$ cat src/rtl/nibble_seq_adder_pkg.sv
// Shared types for the nibble-serial add controller.
// Combinational only; no latency.
// No flow control of its own.
package nibble_add_pkg;

    localparam int NIBBLE_W = 4;

    typedef enum logic [1:0] {
        IDLE,
        RUN,
        DONE
    } state_t;

endpackage

$ cat src/rtl/nibble_seq_adder_if.sv
// Operand, adder-side and result signals of the nibble-serial adder.
// No logic; no latency.
// Valid/ready on the operand and result sides; the adder side is combinational.
interface nibble_seq_adder_if #(
    parameter int NIBBLES = 4
);
    import nibble_add_pkg::*;

    localparam int W = NIBBLE_W * NIBBLES;

    logic                in_valid;
    logic                in_ready;
    logic [W-1:0]        in_a;
    logic [W-1:0]        in_b;
    logic                in_cin;

    logic [NIBBLE_W-1:0] add_a;
    logic [NIBBLE_W-1:0] add_b;
    logic                add_cin;
    logic [NIBBLE_W-1:0] add_sum;
    logic                add_cout;

    logic                out_valid;
    logic                out_ready;
    logic [W-1:0]        out_sum;
    logic                out_cout;
    logic                out_ovf;
    logic                busy;

    // Environment side: supplies operands, the adder return and result acceptance.
    modport master (
        output in_valid, in_a, in_b, in_cin, add_sum, add_cout, out_ready,
        input  in_ready, add_a, add_b, add_cin, out_valid, out_sum, out_cout, out_ovf, busy
    );

    // Controller side.
    modport slave (
        input  in_valid, in_a, in_b, in_cin, add_sum, add_cout, out_ready,
        output in_ready, add_a, add_b, add_cin, out_valid, out_sum, out_cout, out_ovf, busy
    );

endinterface

$ cat src/rtl/nibble_seq_adder.sv
// Drives a 4-bit adder one nibble per cycle (LSB first) to add two W-bit operands.
// Latency: result valid NIBBLES edges after the accept edge.
// Result held while out_ready is low; a new operand can be taken on the retiring edge.
module nibble_seq_adder
    import nibble_add_pkg::*;
#(
    parameter int NIBBLES = 4
) (
    input logic               clk,
    input logic               rst,
    nibble_seq_adder_if.slave bus
);

    localparam int W     = NIBBLE_W * NIBBLES;
    localparam int IDX_W = (NIBBLES > 1) ? $clog2(NIBBLES) : 1;
    localparam logic [IDX_W-1:0] LAST_IDX = IDX_W'(NIBBLES - 1);

    state_t           state, state_nx;
    logic [IDX_W-1:0] idx;
    logic             carry_q;
    logic             cin_q;
    logic [W-1:0]     op_a;
    logic [W-1:0]     op_b;
    logic [W-1:0]     sum_q;
    logic             cout_q;
    logic             ovf_q;
    logic             accept;
    logic             last;

    assign bus.in_ready  = (state == IDLE) || ((state == DONE) && bus.out_ready);
    assign accept        = bus.in_valid && bus.in_ready;
    assign last          = (state == RUN) && (idx == LAST_IDX);
    assign bus.out_valid = (state == DONE);
    assign bus.busy      = (state != IDLE);
    assign bus.out_sum   = sum_q;
    assign bus.out_cout  = cout_q;
    assign bus.out_ovf   = ovf_q;

    always_ff @(posedge clk or posedge rst) begin
        if (rst) begin
            state <= IDLE;
        end else begin
            state <= state_nx;
        end
    end

    always_comb begin
        state_nx    = state;
        bus.add_a   = '0;
        bus.add_b   = '0;
        bus.add_cin = 1'b0;
        unique case (state)
            IDLE: begin
                if (accept) state_nx = RUN;
            end
            RUN: begin
                // Adder inputs come from registers only, so the adder return never loops back.
                bus.add_a   = op_a[idx * NIBBLE_W +: NIBBLE_W];
                bus.add_b   = op_b[idx * NIBBLE_W +: NIBBLE_W];
                bus.add_cin = (idx == '0) ? cin_q : carry_q;
                if (last) state_nx = DONE;
            end
            DONE: begin
                if (bus.out_ready) state_nx = bus.in_valid ? RUN : IDLE;
            end
            default: state_nx = IDLE;
        endcase
    end

    always_ff @(posedge clk or posedge rst) begin
        if (rst) begin
            idx     <= '0;
            carry_q <= 1'b0;
            cin_q   <= 1'b0;
            op_a    <= '0;
            op_b    <= '0;
            sum_q   <= '0;
            cout_q  <= 1'b0;
            ovf_q   <= 1'b0;
        end else begin
            if (accept) begin
                op_a  <= bus.in_a;
                op_b  <= bus.in_b;
                cin_q <= bus.in_cin;
                idx   <= '0;
            end
            if (state == RUN) begin
                sum_q[idx * NIBBLE_W +: NIBBLE_W] <= bus.add_sum;
                carry_q <= bus.add_cout;
                if (last) begin
                    idx    <= '0;
                    cout_q <= bus.add_cout;
                    // Signed overflow: like-signed operands whose top-nibble sum flips sign.
                    ovf_q  <= (op_a[W-1] == op_b[W-1]) && (bus.add_sum[NIBBLE_W-1] != op_a[W-1]);
                end else begin
                    idx <= idx + 1'b1;
                end
            end
        end
    end

endmodule

$ cat src/flat_wrapper.sv
// flat-port wrapper written by rule: the top's interface ports become plain ports
module nibble_seq_adder_flat import nibble_add_pkg::*;
#(
    parameter int NIBBLES = 4
)
  (clk, rst, bus_in_valid, bus_in_a, bus_in_b, bus_in_cin, bus_add_sum, bus_add_cout, bus_out_ready, bus_in_ready, bus_add_a, bus_add_b, bus_add_cin, bus_out_valid, bus_out_sum, bus_out_cout, bus_out_ovf, bus_busy);
  nibble_seq_adder_if #(.NIBBLES(NIBBLES)) bus_i ();
  input logic clk;
  input logic rst;
  input wire logic [$bits(bus_i.in_valid)-1:0] bus_in_valid;
  input wire logic [$bits(bus_i.in_a)-1:0] bus_in_a;
  input wire logic [$bits(bus_i.in_b)-1:0] bus_in_b;
  input wire logic [$bits(bus_i.in_cin)-1:0] bus_in_cin;
  input wire logic [$bits(bus_i.add_sum)-1:0] bus_add_sum;
  input wire logic [$bits(bus_i.add_cout)-1:0] bus_add_cout;
  input wire logic [$bits(bus_i.out_ready)-1:0] bus_out_ready;
  output wire logic [$bits(bus_i.in_ready)-1:0] bus_in_ready;
  output wire logic [$bits(bus_i.add_a)-1:0] bus_add_a;
  output wire logic [$bits(bus_i.add_b)-1:0] bus_add_b;
  output wire logic [$bits(bus_i.add_cin)-1:0] bus_add_cin;
  output wire logic [$bits(bus_i.out_valid)-1:0] bus_out_valid;
  output wire logic [$bits(bus_i.out_sum)-1:0] bus_out_sum;
  output wire logic [$bits(bus_i.out_cout)-1:0] bus_out_cout;
  output wire logic [$bits(bus_i.out_ovf)-1:0] bus_out_ovf;
  output wire logic [$bits(bus_i.busy)-1:0] bus_busy;
  assign bus_i.in_valid = bus_in_valid;
  assign bus_i.in_a = bus_in_a;
  assign bus_i.in_b = bus_in_b;
  assign bus_i.in_cin = bus_in_cin;
  assign bus_i.add_sum = bus_add_sum;
  assign bus_i.add_cout = bus_add_cout;
  assign bus_i.out_ready = bus_out_ready;
  assign bus_in_ready = bus_i.in_ready;
  assign bus_add_a = bus_i.add_a;
  assign bus_add_b = bus_i.add_b;
  assign bus_add_cin = bus_i.add_cin;
  assign bus_out_valid = bus_i.out_valid;
  assign bus_out_sum = bus_i.out_sum;
  assign bus_out_cout = bus_i.out_cout;
  assign bus_out_ovf = bus_i.out_ovf;
  assign bus_busy = bus_i.busy;
  nibble_seq_adder #(.NIBBLES(NIBBLES)) u_core (.clk(clk), .rst(rst), .bus(bus_i));
endmodule
$ cat config.mk
export PLATFORM = ihp-sg13g2
export DESIGN_NAME = nibble_seq_adder_flat
export DESIGN_NICKNAME = d
export VERILOG_FILES = /design/src/rtl/nibble_seq_adder_pkg.sv /design/src/rtl/nibble_seq_adder_if.sv /design/src/rtl/nibble_seq_adder.sv /design/src/flat_wrapper.sv
export SDC_FILE = /design/constraint.sdc
export NUM_CORES = 1
export LEC_CHECK = 0
export BUFFER_PORTS_ARGS = -buffer_cell sg13g2_buf_2
export CORE_MARGIN = 24
export CORE_UTILIZATION = 57
export DETAILED_ROUTE_END_ITERATION = 10
export PLACE_DENSITY = 0.87
export SYNTH_ARGS = -nofsm -noshare
export SYNTH_HDL_FRONTEND = slang
export SYNTH_SLANG_ARGS = --single-unit
$ cat constraint.sdc
create_clock -name clk -period 3 [get_ports clk]
set_clock_uncertainty 0.1 [all_clocks]
set_input_delay 0.45 -clock clk [delete_from_list [all_inputs] [get_ports clk]]
set_output_delay 0.45 -clock clk [all_outputs]
set_load 0.02 [all_outputs]
$ cat ihp-sg13g2_excerpts/config.mk
# From ihp-sg13g2/config.mk (excerpt)
# The design's config.mk overrides what is set with ?=.
export DONT_USE_CELLS += \
sg13g2_lgcp_1 \
sg13g2_sighold \
sg13g2_slgcp_1 \
sg13g2_dfrbp_2
export IO_PLACER_V ?= Metal2
export IO_PLACER_H ?= Metal3
export CORE_MARGIN ?= 17.5
export PLACE_DENSITY ?= 0.65
export MIN_ROUTING_LAYER    ?= Metal2
export MAX_ROUTING_LAYER    ?= Metal5
$ cat ihp-sg13g2_excerpts/tech.lef
# From ihp-sg13g2/lef/sg13g2_tech.lef (excerpt)
LAYER Metal1
  TYPE ROUTING ;
  DIRECTION HORIZONTAL ;
  PITCH 0.42 ;
  WIDTH 0.16 ;
END Metal1
LAYER Metal2
  TYPE ROUTING ;
  DIRECTION VERTICAL ;
  PITCH 0.48 ;
  WIDTH 0.20 ;
END Metal2
LAYER Metal3
  TYPE ROUTING ;
  DIRECTION HORIZONTAL ;
  PITCH 0.42 ;
  WIDTH 0.20 ;
END Metal3
LAYER Metal4
  TYPE ROUTING ;
  DIRECTION VERTICAL ;
  PITCH 0.48 ;
  WIDTH 0.20 ;
END Metal4
LAYER Metal5
  TYPE ROUTING ;
  DIRECTION HORIZONTAL ;
  PITCH 0.42 ;
  WIDTH 0.20 ;
END Metal5
# From ihp-sg13g2/lef/sg13g2_stdcell.lef (excerpt)
SITE CoreSite
  CLASS CORE ;
  SIZE 0.48 BY 3.78 ;
END CoreSite
$ cat ihp-sg13g2_excerpts/setRC.tcl
# From ihp-sg13g2/setRC.tcl (excerpt)
# Resistance in kohm and capacitance in pF, per um of wire. Final timing uses extracted values instead.
set_layer_rc -layer Metal2 -resistance 2.53519E-03 -capacitance 1.69121E-04
set_layer_rc -layer Metal3 -resistance 1.54329E-03 -capacitance 1.82832E-04
set_layer_rc -layer Metal4 -resistance 6.31424E-04 -capacitance 1.66454E-04
set_layer_rc -layer Metal5 -resistance 6.84051E-04 -capacitance 8.57431E-05
set_wire_rc -signal -resistance 2.07259E-03 -capacitance 1.73072E-04
set_wire_rc -clock -resistance 2.48603E-03 -capacitance 1.44812E-04
$ cat ihp-sg13g2_excerpts/cells.lib
/* Excerpt of the cell library that the flow read, with its values unchanged. It holds, for a
   selection of cell families, the type with the most instances after synthesis. Some cells of the
   worst setup path after layout are included. Some of that path's arcs have their delay table, in
   full. Other cells, attributes and tables are omitted. */
/* ihp-sg13g2/lib/sg13g2_stdcell_typ_1p20V_25C.lib */
library (sg13g2_stdcell_typ_1p20V_25C) {
  delay_model : table_lookup;
  capacitive_load_unit (1,pf);
  leakage_power_unit : "1pW";
  time_unit : "1ns";
  voltage_unit : "1V";
  nom_temperature : 25;
  nom_voltage : 1.2;
  operating_conditions (sg13g2_stdcell_typ_1p20V_25C) {
    process : 1;
    temperature : 25;
    voltage : 1.2;
  }
  lu_table_template (TIMING_DELAY_7x7ds1) {
    variable_1 : input_net_transition;
    variable_2 : total_output_net_capacitance;
  }
  cell (sg13g2_and2_1) {
    area : 9.072;
    cell_leakage_power : 137.61;
    pin (X) {
      direction : "output";
      function : "(A*B)";
      timing () {
        related_pin : "B";
        timing_sense : positive_unate;
        timing_type : combinational;
        cell_fall (TIMING_DELAY_7x7ds1) {
          index_1 ("0.0186, 0.0966, 0.174, 0.3294, 0.6408, 1.263, 2.5074");
          index_2 ("0.001, 0.0234, 0.039, 0.0648, 0.108, 0.18, 0.3");
          values ( \
            "0.0614448, 0.117965, 0.153018, 0.210706, 0.306659, 0.466508, 0.732921", \
            "0.0973659, 0.155017, 0.190214, 0.247848, 0.344, 0.503835, 0.770086", \
            "0.120862, 0.179861, 0.215178, 0.272913, 0.36892, 0.528953, 0.795142", \
            "0.154212, 0.216689, 0.252002, 0.309939, 0.406068, 0.566132, 0.832455", \
            "0.199945, 0.269128, 0.304506, 0.362277, 0.458214, 0.618285, 0.88465", \
            "0.256306, 0.336777, 0.373573, 0.431159, 0.526749, 0.68673, 0.952606", \
            "0.325908, 0.424188, 0.463893, 0.524454, 0.62005, 0.77953, 1.04597" \
          );
        }
      }
    }
    pin (A) {
      direction : "input";
      capacitance : 0.00254256;
    }
    pin (B) {
      direction : "input";
      capacitance : 0.00253612;
    }
  }
  cell (sg13g2_buf_2) {
    area : 9.072;
    pin (X) {
      direction : "output";
      function : "A";
      timing () {
        related_pin : "A";
        timing_sense : positive_unate;
        timing_type : combinational;
        cell_fall (TIMING_DELAY_7x7ds1) {
          index_1 ("0.0186, 0.0966, 0.174, 0.3294, 0.6408, 1.263, 2.5074");
          index_2 ("0.001, 0.0468, 0.078, 0.1296, 0.216, 0.36, 0.6");
          values ( \
            "0.0610477, 0.122568, 0.157706, 0.215185, 0.311077, 0.470558, 0.736255", \
            "0.0973287, 0.160149, 0.195372, 0.252816, 0.348678, 0.508213, 0.773823", \
            "0.121182, 0.185907, 0.221283, 0.278717, 0.374545, 0.533945, 0.799671", \
            "0.154834, 0.224317, 0.259635, 0.317004, 0.4127, 0.572011, 0.837483", \
            "0.200369, 0.278554, 0.314848, 0.371552, 0.466412, 0.625818, 0.890958", \
            "0.25536, 0.348347, 0.386094, 0.442896, 0.537948, 0.696205, 0.961124", \
            "0.323575, 0.436744, 0.478766, 0.539276, 0.635419, 0.794093, 1.05872" \
          );
        }
      }
    }
    pin (A) {
      direction : "input";
      capacitance : 0.00261926;
    }
  }
  cell (sg13g2_buf_8) {
    area : 23.5872;
    cell_leakage_power : 692.69;
    pin (X) {
      direction : "output";
      function : "A";
    }
    pin (A) {
      direction : "input";
      capacitance : 0.00856578;
    }
  }
  cell (sg13g2_dfrbpq_1) {
    area : 48.9888;
    cell_leakage_power : 510.516;
    pin (Q) {
      direction : "output";
      function : "IQ";
      timing () {
        related_pin : "CLK";
        timing_sense : non_unate;
        timing_type : rising_edge;
        cell_rise (TIMING_DELAY_7x7ds1) {
          index_1 ("0.0186, 0.0966, 0.174, 0.3294, 0.6408, 1.263, 2.5074");
          index_2 ("0.001, 0.0234, 0.039, 0.0648, 0.108, 0.18, 0.3");
          values ( \
            "0.156312, 0.221556, 0.264872, 0.336742, 0.456284, 0.655461, 0.98727", \
            "0.193883, 0.259702, 0.303134, 0.374646, 0.494267, 0.693571, 1.02603", \
            "0.219552, 0.28525, 0.328671, 0.400172, 0.519756, 0.718981, 1.05283", \
            "0.258003, 0.323679, 0.367198, 0.438686, 0.558207, 0.75734, 1.0894", \
            "0.313349, 0.378983, 0.422406, 0.494019, 0.613563, 0.812697, 1.14462", \
            "0.389671, 0.455303, 0.498808, 0.570266, 0.689911, 0.889149, 1.22102", \
            "0.492522, 0.55849, 0.601935, 0.673454, 0.793027, 0.992345, 1.32417" \
          );
        }
      }
    }
    pin (CLK) {
      direction : "input";
      capacitance : 0.00276968;
    }
    pin (D) {
      direction : "input";
      capacitance : 0.00141962;
    }
    pin (RESET_B) {
      direction : "input";
      capacitance : 0.00508666;
    }
    ff (IQ,IQN) {
      clear : "RESET_B'";
      clocked_on : "CLK";
      next_state : "D";
    }
  }
  cell (sg13g2_mux2_1) {
    area : 18.144;
    cell_leakage_power : 246.339;
    pin (X) {
      direction : "output";
      function : "(!S*A0)+(S*A1)";
    }
    pin (A0) {
      direction : "input";
      capacitance : 0.00278055;
    }
    pin (A1) {
      direction : "input";
      capacitance : 0.00288461;
    }
    pin (S) {
      direction : "input";
      capacitance : 0.00505031;
    }
  }
}
; The excerpt's cells in the synthesized netlist
[synth_cells_by_type]
columns = cell_type, count, area_um2
row1 = dfrbpq_1, 56, 2743.4
row2 = mux2_1, 52, 943.5
row3 = and2_1, 9, 81.6
row4 = buf_8, 5, 117.9
row5 = buf_2, 2, 18.1
row6 = types not in the excerpt (15), 42, 620.5
row7 = total, 166, 4525.1

; Slew, load and delay along the final worst setup path
; With extracted wires. A load is pins plus wire; the timer also models wire resistance, so a delay can differ from the table's value at that load.
[layout_path_start]
path_kind = reg2out
launch_clk_at_ns = 0.2278
[layout_path_arcs]
columns = cell_type, arc, edges, wire_delay_in_ns, input_transition_ns, load_cap_pF, arc_delay_ns, out_arrival_ns
row1 = dfrbpq_1, CLK -> Q, rise -> rise, 0.0000, 0.0477, 0.0123, 0.2033, 0.4311
row2 = buf_1, A -> X, rise -> rise, 0.0001, 0.0588, 0.0282, 0.1461, 0.5772
row3 = buf_1, A -> X, rise -> rise, 0.0003, 0.1210, 0.0641, 0.2689, 0.8464
row4 = mux4_1, S0 -> X, rise -> fall, 0.0010, 0.2648, 0.0064, 0.3008, 1.1482
row5 = and2_1, B -> X, fall -> fall, 0.0001, 0.0511, 0.0060, 0.0890, 1.2373
row6 = buf_2, A -> X, fall -> fall, 0.0001, 0.0298, 0.0252, 0.0986, 1.3360
[layout_capture]
arrival_ns = 1.3365
t_required_ns = 2.4500
setup_slack_ns = 1.1135

==> results.toml <==
[routing]
vias = 1511
total_length_of_routed_wires_um = 8170
drtIter0Drc = 76
avgViaCountPerCell = 5.95
drt-pass1-iter-count = 5
wl_per_cell_um = 32.2
final_antenna_net_count = 0
drcViolationCount = 0

[global_routing]
grt_pass1_vias = 1722
antenna_violations_before_repair = 0
grt_usage_pct = 5.86
grt_overflow_total = 0
maximum_number_of_pins_on_one_net_before_global_route_repair = 9
grt_pass1_wl_um = 12100

[power_and_ir_drop]
seqPwrFrac_pct = 56.4
ir_drop_mv = 7.01
comb_power_share_pct = 35.0
proportion_of_power_drawn_by_the_clock_network_pct = 8.6
power.internal_mw = 2.21
switching_share_pct = 24.9
p_per_area_nw_per_um2 = 561
power_leakage_nw = 166
power.switching_mw = 0.735

[run]
cap_violations = 0

[cells_and_area]
nFillCells = 332
finalNonFillerCells = 254
design.final.nets = 298
drive_gt1_share_pct = 32.3
areaGrowthSynthToFinish_pct = 16.2
insertedDiodeCount = 0

[clock_network]
cts_tree = "built"
worst_skew_pair.late_latency_ns = 0.23
clk_pin_slew_worst_paths_ns = 0.05
cts.htree.levels = 3
cts_setup_buffers = 0
cts.hold.buffers_added = 0
cts_made_buffers = 9
clock_tree.root_cell = "sg13g2_buf_4"
cts_resized = 0
numClockSinks = 56
cts-root-to-sink-buffers = 2

[yosys]
synth.yosys.warnings = 1
synthDominantAreaCellType = "sg13g2_dfrbpq_1"
yosysSeqAreaShare_pct = 60.6
count_of_state_elements_after_synthesis = 56
yosysTopAreaCellShare_pct = 60.6
yosys.cell_types.count = 20
synthTopCellsByArea = "sg13g2_dfrbpq_1 61%, sg13g2_mux2_1 21%, sg13g2_mux4_1 6.7%"
synth.cell_area_um2 = 4530
synth_fp_nets = 208
synth_cells = 166
avgSynthCellArea_um2 = 27.3

[timing]
worst-slew-pin-transition_ns = 0.342
final.period_utilization_pct = 62.9
timing.final.max_slew_violations = 0
final_hold_viol_count = 0
grt_setup_unrepaired = "false"
fin_tns_setup_ns = 0
finalCriticalPeriod_ns = 1.89
fanout_violations = 0
slew_headroom_pct = 86.4
final-setup-viol-count = 0
fmax_ghz = 0.530

[floorplanning]
die_outline_height_um = 137
core-area_um2 = 7380
die_x_um = 137
ios = 72
die_area_um2 = 18800
rows = 22
initial_cell_density_of_the_core_pct = 61.3
tapcells = 0

[critical_path]
sum_of_buffers_and_inverters_on_the_critical_path = 3
worst_path_most_repeated_cell = "sg13g2_buf_1"
crit_arrival_ns = 1.34
critPathMaxFanout = 7
crit_path_cell_trace = "buf_1, buf_1, mux4_1, and2_1, buf_2"
worst_path_largest_cell_delay_ns = 0.30
critical-path-top-delay-family = "buffers and inverters"
cp_slowest_cell = "sg13g2_mux4_1"
cp-end-kind = "output pin"
criticalPathCategory = "reg2out"
required_ns = 2.45
timing.critical_path.from_type = "flip-flop"

[run_status]
outcome = "complete, no violations"

[placed_design]
placed_instances = 245
port-buffer-count = 71
dp.final_hpwl_um = 6580
gp_congestion = 0.529

[hold_path]
hold_class = "reg2reg"
[synthesized netlist by cell type, drive strengths merged]
master	instances
a21oi	2
and2	9
and3	1
buf	10
dfrbpq	56
inv	2
mux2	52
mux4	8
nand2	5
nand2b	5
nand3b	1
nor2	2
nor2b	5
nor3	1
o21ai	5
or2	2
[final timing paths]
path | start | to | slack (ns) | cells past startpoint
min reg2reg | u_core.bus.out_sum[14]$_DFFE_PP0P_ | u_core.bus.out_sum[14]$_DFFE_PP0P_ | 0.22 | 1
max | u_core.idx[0]$_DFFE_PP0P_ | bus_add_b[0] | 1.11 | 5
max in group asynchronous | rst | u_core.bus.out_sum[9]$_DFFE_PP0P_ | 1.68 | 5
max reg2reg | u_core.state[1]$_DFFE_PP0P_ | u_core.op_b[6]$_DFFE_PP0P_ | 1.50 | 5
min | u_core.bus.out_sum[14]$_DFFE_PP0P_ | u_core.bus.out_sum[14]$_DFFE_PP0P_ | 0.22 | 1
min in group asynchronous | rst | u_core.op_b[9]$_DFFE_PP0P_ | 0.39 | 2
[area by class of cell]
cell class | count | area [µm²] | area share (%)
inverters | 2 | 10.9 | 0.207
repair buffers | 89 | 775 | 14.7
flip-flops and latches | 56 | 2740 | 52.2
multi-input cells | 98 | 1600 | 30.4
clock buffers | 9 | 131 | 2.48
[logic make-up (layout without fill, tap and decap cells)]
logic type / count (synthesis) / count (layout) / share of synthesized area (%)
AO/OA/AOI/OAI: 7 / 7 / 1.40
flip-flops: 56 / 56 / 60.6
AND/OR/NAND/NOR: 31 / 31 / 6.34
multiplexers: 60 / 60 / 27.6
buffers and inverters: 12 / 100 / 4.05
[routing by layer]
metal | GRT usage (%) | wire (µm)
Metal2 | 14.3 | 4360
Metal3 | 9.60 | 3700
Metal4 | 0 | 112
Metal5 | 0 | 0
[stage by stage]
stage               hold slack, ns  power (mW)  utilization, %  setup WS, ns  area, µm²
detailed placement           0.210        2.73            69.4          1.23       5130
global route                 0.231        3.10            71.2          1.01       5260
CTS                          0.223        2.98            71.2          1.09       5260
global placement             0.208        2.69            69.4          1.25       5130
floorplan                    0.198        2.42               -          1.26       4530
finish                       0.219        2.95            71.2          1.11       5260
[power by group through the flow]
stage | logic (mW) | registers [mW] | clock network [mW]
6_report | 1.03 | 1.66 | 0.253
5_1_grt | 1.12 | 1.70 | 0.283
4_1_cts | 1.05 | 1.67 | 0.262
3_5_place_dp | 1.04 | 1.69 | 0
3_3_place_gp | 1.02 | 1.67 | 0
2_1_floorplan | 0.723 | 1.70 | 0
[state kept, by name (all words and copies together), names as in the netlist]
signal and flops:
u_core.bus.out_sum 16, u_core.op_a 16, u_core.op_b 16, u_core.idx 2, u_core.state 2, u_core.bus.out_cout 1, u_core.bus.out_ovf 1, u_core.carry_q 1
u_core.cin_q 1
[cells in the final DEF, fill, tap and decap left out, types with 4 or more instances in the layout]
master           count
sg13g2_and2_1        9
sg13g2_buf_1        18
sg13g2_buf_2        71
sg13g2_buf_4         9
sg13g2_dfrbpq_1     56
sg13g2_mux2_1       52
sg13g2_mux4_1        8
sg13g2_nand2_1       5
sg13g2_nand2b_1      5
sg13g2_nor2b_1       4
sg13g2_o21ai_1       5
Note: power is estimated with default switching activity, not from simulation.
